### src/rtl/regfile_read_arbiter_pkg.sv
// Shared types for the register-file read-port arbiter between decode and debug.
package regfile_read_arbiter_pkg;

  typedef logic [4:0]  register_id_t;
  typedef logic [31:0] int_t;

  typedef struct packed {
    register_id_t id1;
    register_id_t id2;
  } register_read_id_t;

  typedef struct packed {
    int_t data1;
    int_t data2;
  } register_data_read_t;

  typedef enum logic [1:0] {
    IDLE = 2'd0,
    WAIT = 2'd1,
    RESP = 2'd2
  } arb_state_t;

  localparam int DEFAULT_STARVE_LIMIT = 8;

endpackage

### src/rtl/regfile_read_arbiter_if.sv
// Decode, debug and register-file read signals seen by the arbiter.
interface regfile_read_arbiter_if;
  import regfile_read_arbiter_pkg::*;

  logic                decodeWantsRead;
  register_read_id_t   decodeRegReadId;
  register_data_read_t decodeRegData;
  logic                decodeBlocked;

  logic                dbgReqValid;
  logic                dbgReqReady;
  register_read_id_t   dbgReqId;
  logic                dbgRespValid;
  logic                dbgRespReady;
  register_data_read_t dbgRespData;

  register_read_id_t   regReadId;
  register_data_read_t regDataRead;

  // The arbiter is the slave; decode, debug and the register file form the master side.
  modport slave (
    input  decodeWantsRead, decodeRegReadId, dbgReqValid, dbgReqId,
           dbgRespReady, regDataRead,
    output decodeRegData, decodeBlocked, dbgReqReady, dbgRespValid,
           dbgRespData, regReadId
  );

  modport master (
    output decodeWantsRead, decodeRegReadId, dbgReqValid, dbgReqId,
           dbgRespReady, regDataRead,
    input  decodeRegData, decodeBlocked, dbgReqReady, dbgRespValid,
           dbgRespData, regReadId
  );

endinterface

### src/rtl/regfile_read_arbiter_starve_counter.sv
// Saturating wait counter for a pending debug read; flags when the starvation limit is reached.
module regfile_read_arbiter_starve_counter
  import regfile_read_arbiter_pkg::*;
#(
  parameter int STARVE_LIMIT = DEFAULT_STARVE_LIMIT,
  parameter int COUNT_WIDTH  = 8
) (
  input  logic clock,
  input  logic reset,
  input  logic clear,
  input  logic increment,
  output logic atLimit
);

  localparam logic [COUNT_WIDTH-1:0] LIMIT = COUNT_WIDTH'(STARVE_LIMIT);

  logic [COUNT_WIDTH-1:0] waitCount;

  always_ff @(posedge clock or negedge reset) begin
    if (!reset) begin
      waitCount <= '0;
    end else if (clear) begin
      waitCount <= '0;
    end else if (increment && (waitCount != '1)) begin
      waitCount <= waitCount + 1'b1;
    end
  end

  assign atLimit = (waitCount >= LIMIT);

endmodule

### src/rtl/regfile_read_arbiter.sv
// Shares the register file's two read ports between decode (default owner) and a debug
// requester; a starving debug read is forced through by blocking decode for one cycle.
module regfile_read_arbiter
  import regfile_read_arbiter_pkg::*;
#(
  parameter int STARVE_LIMIT = DEFAULT_STARVE_LIMIT,
  parameter int COUNT_WIDTH  = 8
) (
  input logic                  clock,
  input logic                  reset,
  regfile_read_arbiter_if.slave bus
);

  arb_state_t          state;
  logic                respValid_p1;
  register_data_read_t respData_p1;

  logic pending;
  logic freeGrant;
  logic forcedGrant;
  logic grant;
  logic atLimit;

  // Grant logic is gated by reset so the ports fall back to decode while reset is held.
  always_comb begin
    pending     = reset && bus.dbgReqValid && ((state == IDLE) || (state == WAIT));
    freeGrant   = pending && !bus.decodeWantsRead;
    forcedGrant = pending && bus.decodeWantsRead && atLimit;
    grant       = freeGrant || forcedGrant;
  end

  regfile_read_arbiter_starve_counter #(
    .STARVE_LIMIT (STARVE_LIMIT),
    .COUNT_WIDTH  (COUNT_WIDTH)
  ) u_starve_counter (
    .clock     (clock),
    .reset     (reset),
    .clear     (grant || !bus.dbgReqValid),
    .increment (pending && !grant),
    .atLimit   (atLimit)
  );

  assign bus.dbgReqReady   = grant;
  assign bus.decodeBlocked = forcedGrant;
  assign bus.regReadId     = grant ? bus.dbgReqId : bus.decodeRegReadId;
  assign bus.decodeRegData = grant ? '0 : bus.regDataRead;
  assign bus.dbgRespValid  = respValid_p1;
  assign bus.dbgRespData   = respData_p1;

  // Stage p1: response captured on the grant edge, held until the consumer accepts it.
  always_ff @(posedge clock or negedge reset) begin
    if (!reset) begin
      state        <= IDLE;
      respValid_p1 <= 1'b0;
      respData_p1  <= '0;
    end else begin
      case (state)
        IDLE, WAIT: begin
          if (grant) begin
            state        <= RESP;
            respValid_p1 <= 1'b1;
            respData_p1  <= bus.regDataRead;
          end else if (bus.dbgReqValid) begin
            state <= WAIT;
          end else begin
            state <= IDLE;
          end
        end
        RESP: begin
          if (bus.dbgRespReady) begin
            state        <= IDLE;
            respValid_p1 <= 1'b0;
          end
        end
        default: begin
          state        <= IDLE;
          respValid_p1 <= 1'b0;
        end
      endcase
    end
  end

endmodule

### src/flat_wrapper.sv
// flat-port wrapper written by rule: the top's interface ports become plain ports
module regfile_read_arbiter_flat import regfile_read_arbiter_pkg::*;
#(
  parameter int STARVE_LIMIT = DEFAULT_STARVE_LIMIT,
  parameter int COUNT_WIDTH  = 8
)
  (clock, reset, bus_decodeWantsRead, bus_decodeRegReadId, bus_dbgReqValid, bus_dbgReqId, bus_dbgRespReady, bus_regDataRead, bus_decodeRegData, bus_decodeBlocked, bus_dbgReqReady, bus_dbgRespValid, bus_dbgRespData, bus_regReadId);
  regfile_read_arbiter_if bus_i ();
  input logic clock;
  input logic reset;
  input wire logic [$bits(bus_i.decodeWantsRead)-1:0] bus_decodeWantsRead;
  input wire logic [$bits(bus_i.decodeRegReadId)-1:0] bus_decodeRegReadId;
  input wire logic [$bits(bus_i.dbgReqValid)-1:0] bus_dbgReqValid;
  input wire logic [$bits(bus_i.dbgReqId)-1:0] bus_dbgReqId;
  input wire logic [$bits(bus_i.dbgRespReady)-1:0] bus_dbgRespReady;
  input wire logic [$bits(bus_i.regDataRead)-1:0] bus_regDataRead;
  output wire logic [$bits(bus_i.decodeRegData)-1:0] bus_decodeRegData;
  output wire logic [$bits(bus_i.decodeBlocked)-1:0] bus_decodeBlocked;
  output wire logic [$bits(bus_i.dbgReqReady)-1:0] bus_dbgReqReady;
  output wire logic [$bits(bus_i.dbgRespValid)-1:0] bus_dbgRespValid;
  output wire logic [$bits(bus_i.dbgRespData)-1:0] bus_dbgRespData;
  output wire logic [$bits(bus_i.regReadId)-1:0] bus_regReadId;
  assign bus_i.decodeWantsRead = bus_decodeWantsRead;
  assign bus_i.decodeRegReadId = bus_decodeRegReadId;
  assign bus_i.dbgReqValid = bus_dbgReqValid;
  assign bus_i.dbgReqId = bus_dbgReqId;
  assign bus_i.dbgRespReady = bus_dbgRespReady;
  assign bus_i.regDataRead = bus_regDataRead;
  assign bus_decodeRegData = bus_i.decodeRegData;
  assign bus_decodeBlocked = bus_i.decodeBlocked;
  assign bus_dbgReqReady = bus_i.dbgReqReady;
  assign bus_dbgRespValid = bus_i.dbgRespValid;
  assign bus_dbgRespData = bus_i.dbgRespData;
  assign bus_regReadId = bus_i.regReadId;
  regfile_read_arbiter #(.STARVE_LIMIT(STARVE_LIMIT), .COUNT_WIDTH(COUNT_WIDTH)) u_core (.clock(clock), .reset(reset), .bus(bus_i));
endmodule
### config.mk
export PLATFORM = asap7
export DESIGN_NAME = regfile_read_arbiter_flat
export DESIGN_NICKNAME = d
export VERILOG_FILES = /design/src/rtl/regfile_read_arbiter_pkg.sv /design/src/rtl/regfile_read_arbiter_if.sv /design/src/rtl/regfile_read_arbiter_starve_counter.sv /design/src/rtl/regfile_read_arbiter.sv /design/src/flat_wrapper.sv
export SDC_FILE = /design/constraint.sdc
export NUM_CORES = 1
export LEC_CHECK = 0
export BUFFER_PORTS_ARGS = -buffer_cell BUFx2_ASAP7_75t_R
export CORE_MARGIN = 0.75
export CORE_UTILIZATION = 51
export CORNER = BC
export CTS_CLUSTER_SIZE = 12
export DETAILED_ROUTE_END_ITERATION = 8
export GPL_TIMING_DRIVEN = 0
export PLACE_DENSITY = 0.87
export REMOVE_ABC_BUFFERS = 1
export SLEW_MARGIN = 20
export SYNTH_ARGS = -nofsm -noshare
export SYNTH_HDL_FRONTEND = slang
export SYNTH_SLANG_ARGS = --single-unit
### constraint.sdc
# times in ps, capacitances in fF
create_clock -name clock -period 330 [get_ports clock]
set_clock_uncertainty 5 [all_clocks]
set_input_delay 49.5 -clock clock [delete_from_list [all_inputs] [get_ports clock]]
set_output_delay 49.5 -clock clock [all_outputs]
set_load 2 [all_outputs]
==> flow_summary.json, run 1 <==
{
  "status": "complete, no violations",
  "vias": 4703,
  "hold_path_class": "in2async",
  "hold_violations": 0,
  "cts-buffers-inserted": 9,
  "grt_max_degree": 80,
  "design.die.area_um2": 146,
  "synthFlopType": "DFFASRHQNx1",
  "yosys-top-cells-count": "136 x AND2x2, 75 x DFFASRHQNx1, 67 x INVx1",
  "leakage_nw": 43.4,
  "worstMarginPinSlew_ps": 164,
  "cp-end-kind": "output pin",
  "crit_fanout": 76,
  "finalSetupViolCount": 0,
  "yosysSeqAreaShare_pct": 49.9,
  "p_seq_share_pct": 39.0,
  "synthArstFlopShare_pct": 100,
  "drtAntennaViolNets": 0,
  "clock_path_buffers": 2,
  "h-tree-depth": 3,
  "area_growth_pct": 41.0,
  "dp_hpwl_um": 969,
  "p_per_area_nw_per_um2": 11800,
  "gr-total-overflow": 0,
  "syn_inst": 413,
  "sw_frac_of_total_pct": 31.8,
  "critical_path_class": "in2out",
  "vias_per_cell": 5.89,
  "startpoint_type": "input port",
  "wl_per_cell_um": 1.61,
  "yosysWarnings": 1,
  "ir_worst_vdd_mv": 4.94,
  "avgSynthCellArea_um2": 0.138,
  "power_switching_mw": 0.302,
  "max_cap_viol_count": 0,
  "post-route-drc-count": 0,
  "diodes": 0,
  "dpl_cell_area_um2": 77.1,
  "setup_tns_ps": 0,
  "stdcell_count": 798,
  "clk_pin_slew_ps": 25,
  "yosys.area.top_type": "DFFASRHQNx1",
  "clockRootBuffer": "BUFx2",
  "grt_pass1_wl_mm": 2.09,
  "coreArea_um2": 108,
  "post-route-cell-area_um2": 80.3,
  "port_buffers": 229,
  "netlist.area_leader.share_pct": 49.9,
  "syn_area_um2": 56.9,
  "synth-seq-cells": 75,
  "required_ps": 276,
  "start_util_pct": 52.7,
  "clkLatencyLatePin_ps": 45,
  "slew_viol_final": 0,
  "gp_congestion": 0.569,
  "finalCritPeriodShare_pct": 98.5,
  "wl_m2_um": 409,
  "die_x_um": 12.1,
  "fmax_ghz": 3.08,
  "drtIter0Drc": 122,
  "intPower_mw": 0.647,
  "grt_setup_unrepaired": "false",
  "dp_cells": 769,
  "rows": 38,
  "die_h_um": 12.1,
  "dr_wl_m4_um": 178,
  "p_clk_share_pct": 23.7,
  "routed_wl_mm": 1.28,
  "first_pass_iters": 3,
  "track_usage_pct": 10.7,
  "maxSlewHeadroom_pct": 48.6,
  "ys_top_cells_by_area": "DFFASRHQNx1 50%, AND2x2 21%, AO21x2 7.0%",
  "synth.distinct_cells": 26,
  "grt_pass1_vias": 4727,
  "nets": 806,
  "cts_tree": "built",
  "pwr-share-comb_pct": 37.3,
  "layout-drive-gt1-share_pct": 61.6,
  "cp.arrival_ps": 271,
  "wl_m3_um": 614,
  "cts.sinks": 75,
  "final.min_clock_period_ps": 325,
  "ioPinCount": 230,
  "yosys.cell_count.top_type": "AND2x2",
  "power_mw": 0.950
}
==> routing by layer <==
metal / track usage (%) / share of wire [%] / vias up
M1: - / - / 1791
M2: 21.4 / 32 / 2372
M3: 21.1 / 48 / 416
M4: 5.90 / 14 / 124
M5: 4.84 / 6.2 / 0
M6: 0 / 0 / 0
M7: 0 / 0 / -
==> stage by stage <==
| step | worst slack [ps] | hold slack [ps] | utilization (%) |
|---|---|---|---|
| global placement | -464 | 35.2 | 70.5 |
| detailed placement | -147 | 37.0 | 71.4 |
| CTS | 15.3 | 4.61 | 74.1 |
| finish | 4.83 | 1.34 | 74.3 |
| global route | 1.80 | -3.96 | 74.3 |
| floorplan | -235 | 27.6 | - |
==> cell type report <==
cell class                      instances  area [um2]
Multi-Input combinational cell        245        22.8
Fill cell                             570        27.7
Tie cell                               75        3.28
Inverter                               68        3.25
Timing Repair Buffer                  243        18.6
Sequential cell                        75        28.4
Tap cell                               76        2.22
Clock buffer                           16        1.69
==> cell usage in the layout, fill, tap and decap left out, drive strengths merged <==
cell       instances
OR3                1
NOR2               1
OA211              1
OR4                2
DFFASRHQN         75
AOI21              5
NAND2              4
OA21               2
OR2                3
AND2             137
NAND3              1
CKINVDC            1
BUF              259
AND4               2
AO21              81
INV               67
OAI21              1
AND3               2
TIEHI             75
AND5               2
==> sequential cells by signal (all words and copies together), names as in the netlist <==
register / flops
u_core.u_starve_counter.waitCount: 8
u_core.state: 2
u_core.bus.dbgRespValid: 1
u_core.bus.dbgRespData: 64
==> repair_timing <==
item	in CTS	in global routing
hold endpoints to repair	0	3
setup buffers	7	0
hold buffers	0	4
endpoints found under the setup margin	140	0
gates resized for setup	11	0
==> power groups by stage <==
stage	combinational [mW]	clock [mW]	sequential, mW
2_1_floorplan	0.212	0	0.376
3_3_place_gp	0.357	0	0.379
3_5_place_dp	0.351	0	0.380
4_1_cts	0.356	0.228	0.371
5_1_grt	0.371	0.239	0.373
6_report	0.354	0.225	0.370
==> worst max-delay path: stages <==
cell       delay (ps)
BUFx6f             19
NAND3x2            31
AO21x2             21
BUFx16f            19
CKINVDCx8          17
AND2x2             28
AO21x1             17
BUFx2              16
==> worst paths after layout <==
check                      cells after the start                                   end  slack, ps                                  from
min in group clock                             4                       u_core.state[1]         17                      bus_dbgRespReady
max reg2reg                                    6            u_core.bus.dbgRespData[31]        113  u_core.u_starve_counter.waitCount[6]
min                                            1            u_core.bus.dbgRespData[36]          1                                 reset
max in group asynchronous                      1             u_core.bus.dbgRespData[1]        270                                 reset
min reg2reg                                    1  u_core.u_starve_counter.waitCount[7]         37  u_core.u_starve_counter.waitCount[7]
max                                            8                      bus_regReadId[3]          5                                 reset
==> kinds of logic after synthesis <==
logic type,after synthesis,share of synthesized area [%]
buf+inv,94,10.5
compound gates,88,14.9
simple gates,155,24.6
flops,75,49.9
other cells,1,0.0768
(Power assumes the default switching activity.)
==> run 2, diff against run 1 <==
--- a/config.mk
+++ b/config.mk
@@ -6,6 +6,7 @@
 export NUM_CORES = 1
 export LEC_CHECK = 0
 export BUFFER_PORTS_ARGS = -buffer_cell BUFx2_ASAP7_75t_R
+export CAP_MARGIN = 20
 export CORE_MARGIN = 0.75
 export CORE_UTILIZATION = 51
 export CORNER = BC
==> constraint.sdc (replaced) <==
# times in ps, capacitances in fF
create_clock -name clock -period 380 [get_ports clock]
set_clock_uncertainty 5 [all_clocks]
set_input_delay 57 -clock clock [delete_from_list [all_inputs] [get_ports clock]]
set_output_delay 57 -clock clock [all_outputs]
set_load 2 [all_outputs]
==> run 2 against run 1 <==
The run now ends with negative setup slack unresolved. Setup slack lost 11 ps. Sequential power is 13% lower. Worst hold slack improved by 6.6 ps. Final cell count down 0.63%. Flip-flop and latch count unchanged. Sequential share of layout area barely moved. Total power fell by 11%. Critical endpoint unchanged.
==> flow_summary.json, run 2 (synthesized netlist as in run 1, its figures left out) <==
{
  "cts_tree": "built",
  "ioPinCount": 230,
  "slew_viol_final": 0,
  "post-route-drc-count": 0,
  "dp_hpwl_um": 986,
  "diodes": 0,
  "grt_setup_unrepaired": "false",
  "dp_cells": 771,
  "fmax_ghz": 2.59,
  "nFillCells": 559,
  "rows": 38,
  "sw_frac_of_total_pct": 31.9,
  "clkLatencyLatePin_ps": 46,
  "area_growth_pct": 41.1,
  "hold_path_class": "in2async",
  "maxSlewHeadroom_pct": 51.7,
  "violations": "negative setup slack",
  "finalSetupViolCount": 1,
  "routed_wl_mm": 1.28,
  "track_usage_pct": 10.8,
  "leakage_nw": 43.4,
  "first_pass_iters": 4,
  "port_buffers": 229,
  "max_cap_viol_count": 0,
  "drtIter0Drc": 119,
  "die_h_um": 12.1,
  "cp.arrival_ps": 324,
  "grt_pass1_vias": 4667,
  "power_switching_mw": 0.269,
  "utilization_pct": 74.4,
  "die_x_um": 12.1,
  "final.min_clock_period_ps": 386,
  "worstMarginPinSlew_ps": 155,
  "final_common_cell": "BUFx2",
  "design.die.area_um2": 146,
  "nets": 801,
  "rrSetupSlack_ps": 100,
  "layout_common_cells": "238 x BUFx2, 136 x AND2x2, 75 x DFFASRHQNx1, 75 x TIEHIx1, 67 x INVx1",
  "required_ps": 318,
  "finalCritPeriodShare_pct": 102,
  "reg2reg_depth": 6,
  "p_per_area_nw_per_um2": 10500,
  "r2r_start": "u_core.state[1]",
  "p_clk_share_pct": 25.2,
  "clock_path_buffers": 2,
  "status": "finished with violations",
  "hold_violations": 0,
  "hold_buffers": 0,
  "p_seq_share_pct": 38.1,
  "dr_wl_m4_um": 191,
  "stdcell_count": 793,
  "start_util_pct": 52.7,
  "h-tree-depth": 3,
  "crit_fanout": 76,
  "wl_per_cell_um": 1.62,
  "grt_pass1_wl_mm": 2.09,
  "pwr-share-comb_pct": 36.7,
  "wl_m3_um": 598,
  "vias_per_cell": 5.92,
  "gr-total-overflow": 0,
  "cts-buffers-inserted": 9,
  "setup_slack_ps": -5.93,
  "critPathLaunch": "u_core.state[1]",
  "vias": 4692,
  "startpoint_type": "register",
  "largest_reg_flops": 64,
  "layout-drive-gt1-share_pct": 61.2,
  "grt_max_degree": 77,
  "wl_m2_um": 406,
  "cp-end-kind": "output pin",
  "drtAntennaViolNets": 0,
  "intPower_mw": 0.575,
  "clk_pin_slew_ps": 28,
  "clockRootBuffer": "BUFx2",
  "ir_worst_vdd_mv": 5.21,
  "gp_congestion": 0.569,
  "coreArea_um2": 108,
  "critical_path_class": "reg2out",
  "regToRegEndpoint": "u_core.bus.dbgRespData[14]",
  "cts.sinks": 75
}
-- run 2: final cells by class --
| cell class | count | area, um2 | area share (%) |
|---|---|---|---|
| Clock buffer | 14 | 1.71 | 2.12 |
| Inverter | 68 | 3.25 | 4.05 |
| Tie cell | 75 | 3.28 | 4.08 |
| Tap cell | 76 | 2.22 | 2.76 |
| Sequential cell | 75 | 28.4 | 35.4 |
| Multi-Input combinational cell | 245 | 22.7 | 28.2 |
| Clock inverter | 2 | 0.146 | 0.181 |
| Timing Repair Buffer | 238 | 18.6 | 23.2 |
-- run 2: layer usage --
| layer | vias to the layer above | track usage [%] | part of all wire, % |
|---|---|---|---|
| M6 | 0 | 0 | 0 |
| M3 | 412 | 20.4 | 47 |
| M5 | 0 | 5.04 | 6.9 |
| M2 | 2369 | 21.8 | 32 |
| M4 | 130 | 6.44 | 15 |
| M1 | 1781 | - | - |
| M7 | - | 0 | 0 |
-- run 2: how the worst max path moves through the flow --
stage | endpoint | slack (ps) | depth (start not counted)
after global routing | bus_regReadId[3] | 0.3 | 7
after floorplan | bus_regReadId[0] | -193 | 5
after CTS | bus_regReadId[3] | 2 | 7
after global placement | bus_regReadId[3] | -429 | 7
final | bus_regReadId[3] | -6 | 7
after detailed placement | bus_regReadId[3] | -9 | 8
-- run 2: timing repair --
item / CTS / global route
setup endpoints to repair: 10 / 10
pin swaps: 0 / 1
cloned: 2 / 0
gates resized for setup: 0 / 2
setup buffers: 0 / 4
-- run 2: worst max-delay path, cell delays in order, from the launching register on --
cell	delay (ps)
DFFASRHQNx1	58
NAND3x1	31
AO21x2	34
BUFx16f	25
CKINVDCx5p33	17
AND2x2	35
AO21x1	17
BUFx2	16
-- run 2: power by group through the flow --
stage / Sequential, mW / Combinational (mW) / Clock [mW]
finish: 0.321 / 0.310 / 0.213
global route: 0.324 / 0.324 / 0.225
CTS: 0.322 / 0.310 / 0.215
detailed placement: 0.329 / 0.308 / 0
global placement: 0.329 / 0.310 / 0
floorplan: 0.327 / 0.184 / 0
-- run 2: through the flow --
step                      cell area (um2)  setup slack [ps]  setup TNS, ps  hold slack, ps  total power [mW]
after floorplan                      57.2              -193         -15572            33.7             0.511
after global placement               76.1              -429         -46935            35.2             0.639
after detailed placement             77.7             -9.18          -63.7            36.7             0.637
after CTS                            79.8              2.08              0            7.27             0.847
after global routing                 80.4             0.317              0            4.46             0.873
final                                80.4             -5.93          -5.93            7.90             0.844
